## src/rtl/fc_seq_control_if.sv

```systemverilog
// Handshake and control bundle between fc_seq_control and the fc MAC datapath.
// master = sequencing controller, slave = datapath / stream endpoints.
interface fc_seq_control_if #(
    parameter int M = 6,
    parameter int N = 6,
    parameter int P = 1
);
    localparam int XW = (N > 1) ? $clog2(N) : 1;
    localparam int WW = ((M / P) * N > 1) ? $clog2((M / P) * N) : 1;
    localparam int SW = (P > 1) ? $clog2(P) : 1;

    logic          input_valid;
    logic          input_ready;
    logic          output_ready;
    logic          output_valid;
    logic          wr_en_x;
    logic [XW-1:0] addr_x;
    logic [WW-1:0] addr_w;
    logic          clear_acc;
    logic          valid_en_acc;
    logic [SW-1:0] sel;
    logic          layer_done;

    modport master (
        input  input_valid, output_ready,
        output input_ready, output_valid, wr_en_x, addr_x, addr_w,
               clear_acc, valid_en_acc, sel, layer_done
    );

    modport slave (
        output input_valid, output_ready,
        input  input_ready, output_valid, wr_en_x, addr_x, addr_w,
               clear_acc, valid_en_acc, sel, layer_done
    );
endinterface

```

## src/rtl/fc_seq_control.sv

```systemverilog
// Sequencing controller for the shared fully-connected MAC datapath: loads x, then per
// row group issues N MAC cycles, drains the pipeline and streams the P lane results.
module fc_seq_control #(
    parameter int M    = 6,
    parameter int N    = 6,
    parameter int P    = 1,
    parameter int PIPE = 2
) (
    input logic              clk,
    input logic              reset,
    fc_seq_control_if.master bus
);
    localparam int G  = M / P;
    localparam int XW = (N > 1) ? $clog2(N) : 1;
    localparam int WW = (G * N > 1) ? $clog2(G * N) : 1;
    localparam int SW = (P > 1) ? $clog2(P) : 1;
    localparam int GW = (G > 1) ? $clog2(G) : 1;
    localparam int DW = (PIPE > 1) ? $clog2(PIPE) : 1;

    localparam logic [XW-1:0] X_LAST = XW'(N - 1);
    localparam logic [GW-1:0] G_LAST = GW'(G - 1);
    localparam logic [SW-1:0] L_LAST = SW'(P - 1);
    localparam logic [DW-1:0] D_LAST = DW'(PIPE - 1);

    typedef enum logic [2:0] {
        S_INIT,
        S_LOAD,
        S_MAC,
        S_DRAIN,
        S_OUT,
        S_CLR
    } state_t;

    state_t        state;
    state_t        state_n;
    logic [XW-1:0] xcnt;
    logic [XW-1:0] kcnt;
    logic [GW-1:0] gcnt;
    logic [WW-1:0] wcnt;
    logic [SW-1:0] lane;
    logic [DW-1:0] dcnt;
    logic          in_hs;
    logic          out_hs;

    always_ff @(posedge clk or posedge reset) begin
        if (reset) begin
            state <= S_INIT;
            xcnt  <= '0;
            kcnt  <= '0;
            gcnt  <= '0;
            wcnt  <= '0;
            lane  <= '0;
            dcnt  <= '0;
        end else begin
            state <= state_n;
            if (in_hs) begin
                xcnt <= (xcnt == X_LAST) ? '0 : xcnt + 1'b1;
            end
            // wcnt tracks g*N+k directly so no multiplier is needed for addr_w
            if (state == S_MAC) begin
                kcnt <= (kcnt == X_LAST) ? '0 : kcnt + 1'b1;
                wcnt <= (kcnt == X_LAST && gcnt == G_LAST) ? '0 : wcnt + 1'b1;
            end
            if (state == S_DRAIN) begin
                dcnt <= (dcnt == D_LAST) ? '0 : dcnt + 1'b1;
            end
            if (out_hs) begin
                lane <= (lane == L_LAST) ? '0 : lane + 1'b1;
            end
            if (state == S_CLR) begin
                gcnt <= (gcnt == G_LAST) ? '0 : gcnt + 1'b1;
            end
        end
    end

    always_comb begin
        state_n          = state;
        in_hs            = 1'b0;
        out_hs           = 1'b0;
        bus.input_ready  = 1'b0;
        bus.wr_en_x      = 1'b0;
        bus.addr_x       = '0;
        bus.addr_w       = '0;
        bus.clear_acc    = 1'b0;
        bus.valid_en_acc = 1'b0;
        bus.output_valid = 1'b0;
        bus.sel          = '0;
        bus.layer_done   = 1'b0;

        unique case (state)
            S_INIT: begin
                bus.clear_acc = 1'b1;
                state_n       = S_LOAD;
            end
            S_LOAD: begin
                bus.input_ready = 1'b1;
                bus.wr_en_x     = bus.input_valid;
                bus.addr_x      = xcnt;
                in_hs           = bus.input_valid;
                if (in_hs && xcnt == X_LAST) begin
                    state_n = S_MAC;
                end
            end
            S_MAC: begin
                bus.addr_x       = kcnt;
                bus.addr_w       = wcnt;
                bus.valid_en_acc = 1'b1;
                if (kcnt == X_LAST) begin
                    state_n = S_DRAIN;
                end
            end
            S_DRAIN: begin
                if (dcnt == D_LAST) begin
                    state_n = S_OUT;
                end
            end
            S_OUT: begin
                bus.output_valid = 1'b1;
                bus.sel          = lane;
                out_hs           = bus.output_ready;
                // layer_done marks the accepting cycle of the very last result
                if (out_hs && lane == L_LAST) begin
                    state_n        = S_CLR;
                    bus.layer_done = (gcnt == G_LAST);
                end
            end
            S_CLR: begin
                bus.clear_acc = 1'b1;
                state_n       = (gcnt == G_LAST) ? S_LOAD : S_MAC;
            end
            default: begin
                state_n = S_INIT;
            end
        endcase
    end
endmodule

```

## src/flat_wrapper.sv

```systemverilog
// flat-port wrapper written by rule: the top's interface ports become plain ports
module fc_seq_control_flat 
#(
    parameter int M    = 6,
    parameter int N    = 6,
    parameter int P    = 1,
    parameter int PIPE = 2
)
  (clk, reset, bus_input_valid, bus_output_ready, bus_input_ready, bus_output_valid, bus_wr_en_x, bus_addr_x, bus_addr_w, bus_clear_acc, bus_valid_en_acc, bus_sel, bus_layer_done);
  fc_seq_control_if #(.M(M), .N(N), .P(P)) bus_i ();
  input logic clk;
  input logic reset;
  input wire logic [$bits(bus_i.input_valid)-1:0] bus_input_valid;
  input wire logic [$bits(bus_i.output_ready)-1:0] bus_output_ready;
  output wire logic [$bits(bus_i.input_ready)-1:0] bus_input_ready;
  output wire logic [$bits(bus_i.output_valid)-1:0] bus_output_valid;
  output wire logic [$bits(bus_i.wr_en_x)-1:0] bus_wr_en_x;
  output wire logic [$bits(bus_i.addr_x)-1:0] bus_addr_x;
  output wire logic [$bits(bus_i.addr_w)-1:0] bus_addr_w;
  output wire logic [$bits(bus_i.clear_acc)-1:0] bus_clear_acc;
  output wire logic [$bits(bus_i.valid_en_acc)-1:0] bus_valid_en_acc;
  output wire logic [$bits(bus_i.sel)-1:0] bus_sel;
  output wire logic [$bits(bus_i.layer_done)-1:0] bus_layer_done;
  assign bus_i.input_valid = bus_input_valid;
  assign bus_i.output_ready = bus_output_ready;
  assign bus_input_ready = bus_i.input_ready;
  assign bus_output_valid = bus_i.output_valid;
  assign bus_wr_en_x = bus_i.wr_en_x;
  assign bus_addr_x = bus_i.addr_x;
  assign bus_addr_w = bus_i.addr_w;
  assign bus_clear_acc = bus_i.clear_acc;
  assign bus_valid_en_acc = bus_i.valid_en_acc;
  assign bus_sel = bus_i.sel;
  assign bus_layer_done = bus_i.layer_done;
  fc_seq_control #(.M(M), .N(N), .P(P), .PIPE(PIPE)) u_core (.clk(clk), .reset(reset), .bus(bus_i));
endmodule
```

## config.mk

```make
export PLATFORM = ihp-sg13g2
export DESIGN_NAME = fc_seq_control_flat
export DESIGN_NICKNAME = d
export VERILOG_FILES = /design/src/rtl/fc_seq_control_if.sv /design/src/rtl/fc_seq_control.sv /design/src/flat_wrapper.sv
export SDC_FILE = /design/constraint.sdc
export NUM_CORES = 1
export LEC_CHECK = 0
export BUFFER_PORTS_ARGS = -buffer_cell sg13g2_buf_4
export CORE_ASPECT_RATIO = 1.25
export CORE_UTILIZATION = 35
export DETAILED_ROUTE_END_ITERATION = 6
export PLACE_DENSITY = 0.54
export SYNTH_ARGS = -nofsm -noshare
export SYNTH_HDL_FRONTEND = slang
export SYNTH_SLANG_ARGS = --single-unit
```

## constraint.sdc

```tcl
create_clock -name clk -period 1.2 [get_ports clk]
set_clock_uncertainty 0.1 [all_clocks]
set_input_delay 0.12 -clock clk [delete_from_list [all_inputs] [get_ports clk]]
set_output_delay 0.12 -clock clk [all_outputs]
set_load 0.01 [all_outputs]
```

==> results of run 1 <==
cell families (layout without fill, tap and decap cells):
group	count (synthesis)	count (layout)	share of synthesized area, %
AO/OA/AOI/OAI	17	17	9.08
XOR/XNOR	7	7	5.30
buffers and inverters	13	51	7.10
flip-flops	19	19	48.5
multiplexers	6	6	5.68
other	1	1	0.378
AND/OR/NAND/NOR	49	49	23.9
through the flow:
step / utilization [%] / power (mW) / setup slack (ns)
after CTS: 43.7 / 2.37 / 0.00355
final: 45.2 / 2.39 / 0.0426
after detailed placement: 41.7 / 2.05 / 0.0877
after global placement: 41.7 / 2.04 / 0.0987
after floorplan: - / 1.83 / 0.0980
after global routing: 45.2 / 2.55 / -0.0403
cell usage in the layout, fill, tap and decap left out, types with 2 or more instances in the layout:
master    count
o21ai_1       5
buf_1        12
xor2_1        3
nand2b_1      4
buf_2         4
buf_4        23
buf_8         2
mux2_1        6
nor2_1       10
xnor2_1       4
nor4_1        5
a22oi_1       3
a21oi_1       5
and2_1        8
nand2_1       5
dfrbpq_2      3
and3_1        2
inv_1         9
nor2b_2       3
a21o_1        4
nand3b_1      3
nand3_1       3
dfrbpq_1     16
flip-flops by register name, summed over array words and instances, names as in the netlist:
name          count
u_core.dcnt       1
u_core.kcnt       3
u_core.wcnt       6
u_core.state      3
u_core.gcnt       3
u_core.xcnt       3
tightest hold or removal path, cell delays in order:
cell,delay (ns)
buf_4,0.06
and2_1,0.08
xor2_1,0.05
final cells by class:
| cell class | instances | share of cell area [%] |
|---|---|---|
| tie | 1 | 0.308 |
| multi-input combinational | 79 | 36.0 |
| clock buffer | 5 | 3.08 |
| sequential | 19 | 39.7 |
| inverter | 9 | 2.31 |
| timing repair buffer | 36 | 18.3 |
| clock inverter | 1 | 0.231 |
where the power goes:
group	internal, mW	switching, mW
Combinational	0.434	0.323
Clock	0.155	0.140
Sequential	1.19	0.151
per-layer routing:
layer | up-vias | track usage (%)
Metal1 | 467 | -
Metal2 | 360 | 11.1
Metal3 | 2 | 6.30
Metal4 | 0 | 0
Metal5 | - | 0
timing repair:
action | 4_1_cts | 5_1_grt
pin swaps | 0 | 4
resized for setup | 5 | 7
setup buffers | 3 | 5
setup endpoints to repair | 12 | 13
worst paths after layout:
path,from,end,slack (ns),depth (start not counted)
max,u_core.state[0],u_core.xcnt[2],0.04,5
min,bus_input_valid,u_core.xcnt[0],0.06,3
max reg2reg,u_core.state[0],u_core.xcnt[2],0.04,5
min reg2reg,u_core.kcnt[0],u_core.kcnt[0],0.20,1
max in group asynchronous,reset,u_core.wcnt[2],0.67,3
min in group asynchronous,reset,u_core.gcnt[1],0.11,2
==> results.txt, run 1 <==
Slew Viols, Final - 0
non-filler cells in the finished layout - 150
DR pass1 iterations - 4
antenna violations before repair - 0
wl on Metal2 - 1850 um
area grow syn2layout - 22.9%
DR vias/cell - 5.53
Worst EP required - 1.17 ns
Max-cap violations - 0
Root Driver - buf_4
hold_ws - 0.0608 ns
critical path class - register to register
initial DRC count - 64
# placed instances - 137
Seq/Total Area, Yosys - 48.5%
pin count of the biggest net entering global routing - 9
endpoints failing setup - 0
vias in the first global route - 862
number of nets in the layout - 155
area of the multi-input gates - 849 um^2
full die area - 11900 um^2
routed wire length - 3230 um
DR WL Metal4 - 16 um
actual slew at the worst max-slew pin - 0.237 ns
Final Cycle Share - 96.5%
Slew HR - 90.5%
Setup TNS - 0 ns
# diodes - 0
highest clock rate - 864 MHz
Finished Cell Area - 2360 um^2
critical path's top delay family - simple AND/OR/NAND/NOR gates
Placed Area - 2180 um^2
DR vias - 829
Hold WC Path Type - input port to register
uppermost layer routed - Metal4
GP Congestion - 0.477
# Taps - 0
H-tree depth - 2
post-synth top area cell - dfrbpq_1
Static Leakage - 190 nW
first-pass GRT wire length - 5360 um
area of the mapped netlist - 1920 um^2
post-synth top area share - 48.5%
WP data arrival - 1.12 ns
DRC - 0
Fillers - 328
Die W - 101 um
type of origin of the critical path - register
Synth area leaders - dfrbpq_1 49%, mux2_1 5.7%, and2_1 4.3%
count leader, synth - dfrbpq_1
ys flop type - dfrbpq_1
Clock Path Buffers - 2
distinct cell type count after synthesis - 29
syn_area_per_cell - 17.1 um^2
hold buffer count at cts - 0
GRT Total Usage - 4.17%
status - finished clean
Die Y - 118 um
Metal3 wire len - 1370 um
Port Buffer Count - 18
drt wl/cell - 21.5 um
max-fanout violation count - 0
Worst-Skew Late Latency - 0.19 ns
most instantiated cells after synthesis - 19 x dfrbpq_1, 10 x nor2_1, 9 x and2_1
crit-path cells - nor2b_2 > nor2b_2 > buf_2 > nand3_1 > mux2_1
Critical Path Fanout Max - 6
Tmin final - 1.16 ns
core region area - 5220 um^2
power per cell area - 1020 nW/um^2
row count - 21
share of layout cells above drive strength 1 - 25.3%
total congestion overflow - 0
Initial Utilization - 36.7%
Worst Path Buf+Inv - 1
Antenna Violating Nets Remaining - 0
Worst path most repeated cell - nor2b_2
CTS Sinks - 19
CTS tree - built
CP max-delay cell - dfrbpq_2
CP max stage delay - 0.20 ns
CTS clk-pin slew, worst paths - 0.04 ns
CTS Buf Count - 5
RSZ-0062 raised after global routing - yes
CP endpoint kind - register
YS warnings - 1
Reg area - 936 um^2
worst vdd ir - 15.0 mV
Syn Nets - 116
Cells after Synth - 112
DP Wirelength - 2500 um
I/O Pins - 20
Seq cells post-synth - 19
final hold vios - 0
(Power assumes the default switching activity.)
==> run 2, diff against run 1 <==
Settings changed: CORE_AREA set to 18 18 81 84, CORE_ASPECT_RATIO 1.25 to unset, CORE_UTILIZATION 35 to unset, DIE_AREA set to 0 0 99 102, PLACE_DENSITY 0.54 to 0.72.
==> run 2 against run 1 <==
Sequential power is essentially flat. Combinational power grew 11%. Setup slack lost 0.038 ns. Worst hold slack gained 0.040 ns. Wire length grew 7.8%. Register-to-register slack gained 0.06 ns. Die area shrank 15%. Clock power shrank 24%. Utilization grew 15 points. Maximum frequency shrank 3.2%. Global-route usage grew 0.84 points. Critical path type is now register to primary output. Critical endpoint is now bus_addr_x[0]. Largest cell class unchanged. Highest routed layer unchanged.
==> results.txt, run 2 (synthesis results as in run 1) <==
DR vias - 896 (+8.1%)
# placed instances - 136 (-0.73%)
initial DRC count - 63 (-1.6%)
I/O Pins - 20 (unchanged)
Die W - 99 um (-2.2%)
antenna violations before repair - 0 (unchanged)
WP data arrival - 0.98 ns (-0.14 ns)
DR WL Metal4 - 47 um (+190%)
max-fanout violation count - 0 (unchanged)
Root Driver - buf_2
WP depth - 6 (+1)
Slew Viols, Final - 0 (unchanged)
Antenna Violating Nets Remaining - 0 (unchanged)
status - finished clean
Fillers - 224 (-32%)
RSZ-0062 raised after global routing - yes
FF-to-FF End - u_core.xcnt[2]
most frequent cells in the layout - 21 x buf_1, 17 x buf_4, 17 x dfrbpq_1
actual slew at the worst max-slew pin - 0.232 ns (-0.00501 ns)
Reg area - 934 um^2 (-0.19%)
worst vdd ir - 7.52 mV (-50%)
CTS tree - built
non-filler cells in the finished layout - 159 (+6.0%)
Critical Path Start - u_core.state[1]
CP max-delay cell - dfrbpq_2
power per cell area - 990 nW/um^2 (-2.5%)
Tmin final - 1.20 ns (+0.0380 ns)
most common cell after layout, fill and taps aside - buf_1
crit-path cells - nor2b_2 > nand2_2 > inv_4 > and2_2 > a21o_1 > buf_4
Metal3 wire len - 1430 um (+4.6%)
area grow syn2layout - 26.5%
endpoints failing setup - 0 (unchanged)
Placed Area - 2170 um^2 (-0.42%)
Worst Reg-to-Reg Cells - 6 (+1)
full die area - 10100 um^2 (-15%)
Worst EP required - 0.98 ns (-0.19 ns)
Worst-Skew Late Latency - 0.20 ns (about the same)
Setup TNS - 0 ns (unchanged)
number of flip-flops in the largest register - 6 (unchanged)
GP Congestion - 0.530 (+11%)
fin worst setup slack - 0.00456 ns (-0.0380 ns)
Die Y - 102 um (-13%)
Critical Path Fanout Max - 6 (unchanged)
Slew HR - 90.7% (+0.20 points)
number of nets in the layout - 164 (+5.8%)
wl on Metal2 - 2000 um (+8.5%)
Final Cycle Share - 99.6% (+3.2 points)
critical path class - register to primary output
critical path's top delay family - simple AND/OR/NAND/NOR gates
CTS Buf Count - 5 (unchanged)
H-tree depth - 2 (unchanged)
core region area - 4010 um^2 (-23%)
DR pass1 iterations - 2 (-2)
Reg2Reg Setup Slack - 0.10 ns (+0.06 ns)
worst reg2reg startpoint - u_core.state[0]
DR vias/cell - 5.64 (+2.0%)
DRC - 0 (unchanged)
DP Wirelength - 2490 um (-0.38%)
# Taps - 0 (unchanged)
vias in the first global route - 888 (+3.0%)
Max-cap violations - 0 (unchanged)
Clock Path Buffers - 2 (unchanged)
GRT Total Usage - 5.01% (+0.84 points)
drt wl/cell - 21.9 um (+1.7%)
highest clock rate - 837 MHz (-3.2%)
pin count of the biggest net entering global routing - 9 (unchanged)
share of layout cells above drive strength 1 - 25.2% (-0.18 points)
area of the multi-input gates - 858 um^2 (+1.1%)
hold buffer count at cts - 0 (unchanged)
Static Leakage - 113 nW (-40%)
Reg with most FFs - u_core.wcnt
Initial Utilization - 47.8% (+11 points)
first-pass GRT wire length - 5400 um (+0.67%)
total congestion overflow - 0 (unchanged)
Worst Path Buf+Inv - 2 (+1)
row count - 17 (-19%)
type of origin of the critical path - register
Finished Cell Area - 2430 um^2 (+2.9%)
# diodes - 0 (unchanged)
CP endpoint kind - primary output
Hold WC Path Type - input port to async pin
hold_ws - 0.101 ns (+0.0400 ns)
Post-Place Worst Slack - 0.0740 ns (-0.0137 ns)
CTS Sinks - 19 (unchanged)
routed wire length - 3480 um (+7.8%)
CP max stage delay - 0.21 ns (about the same)
Port Buffer Count - 18 (unchanged)
final hold vios - 0 (unchanged)
CTS clk-pin slew, worst paths - 0.06 ns (+0.02 ns)
## run 2: where the power goes
part	internal (mW)	switching (mW)
clock network	0.0853	0.140
registers	1.18	0.152
logic	0.478	0.364
total	1.75	0.656
## run 2: layer usage
| layer | track usage [%] | vias to the layer above | part of all wire, % |
|---|---|---|---|
| Metal1 | - | 485 | - |
| Metal2 | 13.3 | 403 | 57 |
| Metal3 | 7.32 | 8 | 41 |
| Metal4 | 0 | 0 | 1.3 |
| Metal5 | 0 | - | 0 |
## run 2: what timing repair did
item                       CTS  global route
setup endpoints to repair   12            11
pin swaps                    1             3
setup buffers                3            14
resized for setup            8            10
## run 2: layout make-up
cell class,instances,area share (%)
tie cells,1,0.299
clock buffers,5,1.87
repair buffers,45,21.5
flip-flops and latches,19,38.5
inverters,9,2.24
multi-input cells,79,35.4
clock inverters,1,0.224
## run 2: through the flow
stage	total power [mW]	utilization, %
floorplan	1.83	-
global placement	2.02	54.1
detailed placement	2.06	54.1
CTS	2.32	56.7
global route	2.53	60.5
finish	2.40	60.5
## run 2: worst max path at each step
| stage | end | slack [ns] |
|---|---|---|
| floorplan | u_core.xcnt[2] | 0.1 |
| global placement | bus_addr_x[2] | 0.10 |
| detailed placement | bus_addr_x[1] | 0.07 |
| CTS | bus_addr_x[0] | -0.01 |
| global route | bus_addr_x[0] | -0.06 |
| finish | bus_addr_x[0] | 0.005 |
## run 2: worst register-to-register path: cells and delay by family, from the launching register on
family,cells,stage delay (ns)
buf+inv,2,0.16
flops,1,0.22
mux,1,0.16
simple gates,3,0.36
==> run 3, diff against run 2 <==
Settings changed: CAP_MARGIN set to 10, PLACE_DENSITY 0.72 to 0.75, REMOVE_ABC_BUFFERS set to 1.
Clock period 1.2 ns to 0.98 ns, I/O delays scaled along.
==> run 3 against run 2 <==
Clock-buffer cell count stayed put. The run now ends with setup timing unresolved. Flip-flop and latch count unchanged. Total power grew 36%. Critical path depth stayed put. Worst hold slack got worse by 0.056 ns. First-iteration DRC count is 3.2% lower. Critical path type unchanged. Register-to-register slack got worse by 0.24 ns. Non-clock buffer count is 20 higher.
==> results.txt, run 3 (synthesis results as in run 1) <==
WP data arrival - 0.97 ns (about the same)
number of flip-flops in the largest register - 6 (unchanged)
Worst Reg-to-Reg Cells - 7 (+1)
pin count of the biggest net entering global routing - 9 (unchanged)
highest clock rate - 858 MHz
I/O Pins - 20 (unchanged)
CTS clk-pin slew, worst paths - 0.06 ns (about the same)
area of the multi-input gates - 934 um^2 (+8.9%)
CP endpoint kind - primary output
number of nets in the layout - 184 (+12%)
most common cell after layout, fill and taps aside - buf_1
hold wc startpoint - bus_input_valid
DP Wirelength - 2660 um (+7.0%)
fin worst setup slack - -0.185 ns (-0.190 ns)
GRT Total Usage - 5.66% (+0.66 points)
worst vdd ir - 9.54 mV (+27%)
DR WL Metal4 - 84 um (+79%)
DR vias/cell - 5.55 (-1.6%)
hold path cells - 3
initial DRC count - 61 (-3.2%)
Setup TNS - -2.65 ns (-2.65 ns)
Root Driver - buf_2
Static Leakage - 98.2 nW (-13%)
antenna violations before repair - 0 (unchanged)
GP Congestion - 0.512 (-3.4%)
endpoints failing setup - 25 (+25)
type of origin of the critical path - register
Tmin final - 1.17 ns
critical path class - register to primary output
DRC - 0 (unchanged)
DR pass1 iterations - 4 (+2)
Metal3 wire len - 1530 um (+7.1%)
final hold vios - 0 (unchanged)
FF-to-FF End - u_core.wcnt[1]
Worst EP required - 0.78 ns (-0.20 ns)
Die W - 99 um (unchanged)
Slew Viols, Final - 0 (unchanged)
worst reg2reg startpoint - u_core.state[1]
routed wire length - 4110 um (+18%)
Critical Path Fanout Max - 4 (-2)
CTS tree - built
Slew HR - 92.9% (+2.2 points)
drt wl/cell - 23.0 um (+4.8%)
Hold WC Path Type - input port to register
# Taps - 0 (unchanged)
core region area - 4010 um^2 (unchanged)
Antenna Violating Nets Remaining - 0 (unchanged)
wl on Metal2 - 2490 um (+24%)
H-tree depth - 2 (unchanged)
share of layout cells above drive strength 1 - 35.8% (+11 points)
fin util - 70.0% (+9.5 points)
row count - 17 (unchanged)
total congestion overflow - 0 (unchanged)
first-pass GRT wire length - 6260 um (+16%)
Reg area - 934 um^2 (unchanged)
Clock Path Buffers - 2 (unchanged)
Die Y - 102 um (unchanged)
power per cell area - 1160 nW/um^2 (+18%)
Reg with most FFs - u_core.wcnt
Placed Area - 2320 um^2 (+6.8%)
DR vias - 993 (+11%)
vias in the first global route - 1028 (+16%)
Hold Path Sink - u_core.xcnt[0]
# diodes - 0 (unchanged)
max-fanout violation count - 0 (unchanged)
CTS Sinks - 19 (unchanged)
actual slew at the worst max-slew pin - 0.178 ns (-0.0544 ns)
full die area - 10100 um^2 (unchanged)
Worst-Skew Late Latency - 0.20 ns (about the same)
Power, Total - 3.27 mW (+36%)
Max-cap violations - 0 (unchanged)
Fillers - 193 (-14%)
Final Cycle Share - 119%
area grow syn2layout - 46.5%
most frequent cells in the layout - 29 x buf_1, 17 x dfrbpq_1, 16 x buf_2
Port Buffer Count - 18 (unchanged)
CTS Buf Count - 5 (unchanged)
hold_ws - 0.0448 ns (-0.0560 ns)
Finished Cell Area - 2810 um^2 (+16%)
RSZ-0062 raised after global routing - yes
failing checks - setup timing
Initial Utilization - 47.8% (unchanged)
hold buffer count at cts - 0 (unchanged)
Reg2Reg Setup Slack - -0.14 ns (-0.24 ns)
status - finished with violations
==> run 3: changes by cell type in the layout (fill, tap and decap cells not counted), sizes merged <==
cell	delta
buf	+20
==> run 3: worst max-delay path by stage <==
stage               startpoint        endpoint  slack [ns]  depth (start not counted)
2_1_floorplan  u_core.state[1]  u_core.kcnt[2]       -0.16                          5
3_3_place_gp   u_core.state[0]  u_core.xcnt[2]      -0.009                          4
3_5_place_dp   u_core.state[0]  u_core.xcnt[2]       -0.05                          4
4_1_cts        u_core.state[0]   bus_addr_x[0]       -0.18                          5
5_1_grt        u_core.state[1]   bus_addr_x[2]       -0.25                          7
6_report       u_core.state[1]   bus_addr_x[0]       -0.19                          6
==> run 3: worst max-delay path, stage by stage (launching register included) <==
cell and delay [ns]:
dfrbpq_2 0.21, nor2b_2 0.12, nand2_2 0.09, inv_4 0.05, and2_2 0.13, a21o_1 0.09, buf_4 0.09
==> run 3: where the power goes <==
part	internal (mW)	switching (mW)
clock	0.105	0.178
sequential	1.45	0.157
combinational	0.794	0.588
total	2.35	0.923
==> run 3: final cells by class <==
class,count,share of cell area (%)
clock inverter,1,0.194
multi-input combinational,79,33.3
inverter,9,2.13
timing repair buffer,65,29.3
tie,1,0.258
sequential,19,33.3
clock buffer,5,1.61
==> run 3: through the flow <==
stage | instances | setup slack, ns
final | 179 | -0.185
after global routing | 179 | -0.253
after CTS | 174 | -0.182
after detailed placement | 153 | -0.0473
after global placement | 153 | -0.00858
after floorplan | 108 | -0.155
==> run 3: repair_timing <==
action / 4_1_cts / 5_1_grt
cloned: 0 / 0
setup buffers: 16 / 7
pin swaps: 11 / 5
resized for setup: 29 / 19
endpoints found under the setup margin: 24 / 33
endpoints found under the hold margin: 0 / 0
==> run 3: metal layers <==
metal | share of wire [%] | track usage, % | up-vias
Metal1 | - | - | 522
Metal5 | 0 | 0 | -
Metal4 | 2.0 | 0 | 0
Metal2 | 61 | 15.2 | 450
Metal3 | 37 | 8.14 | 21
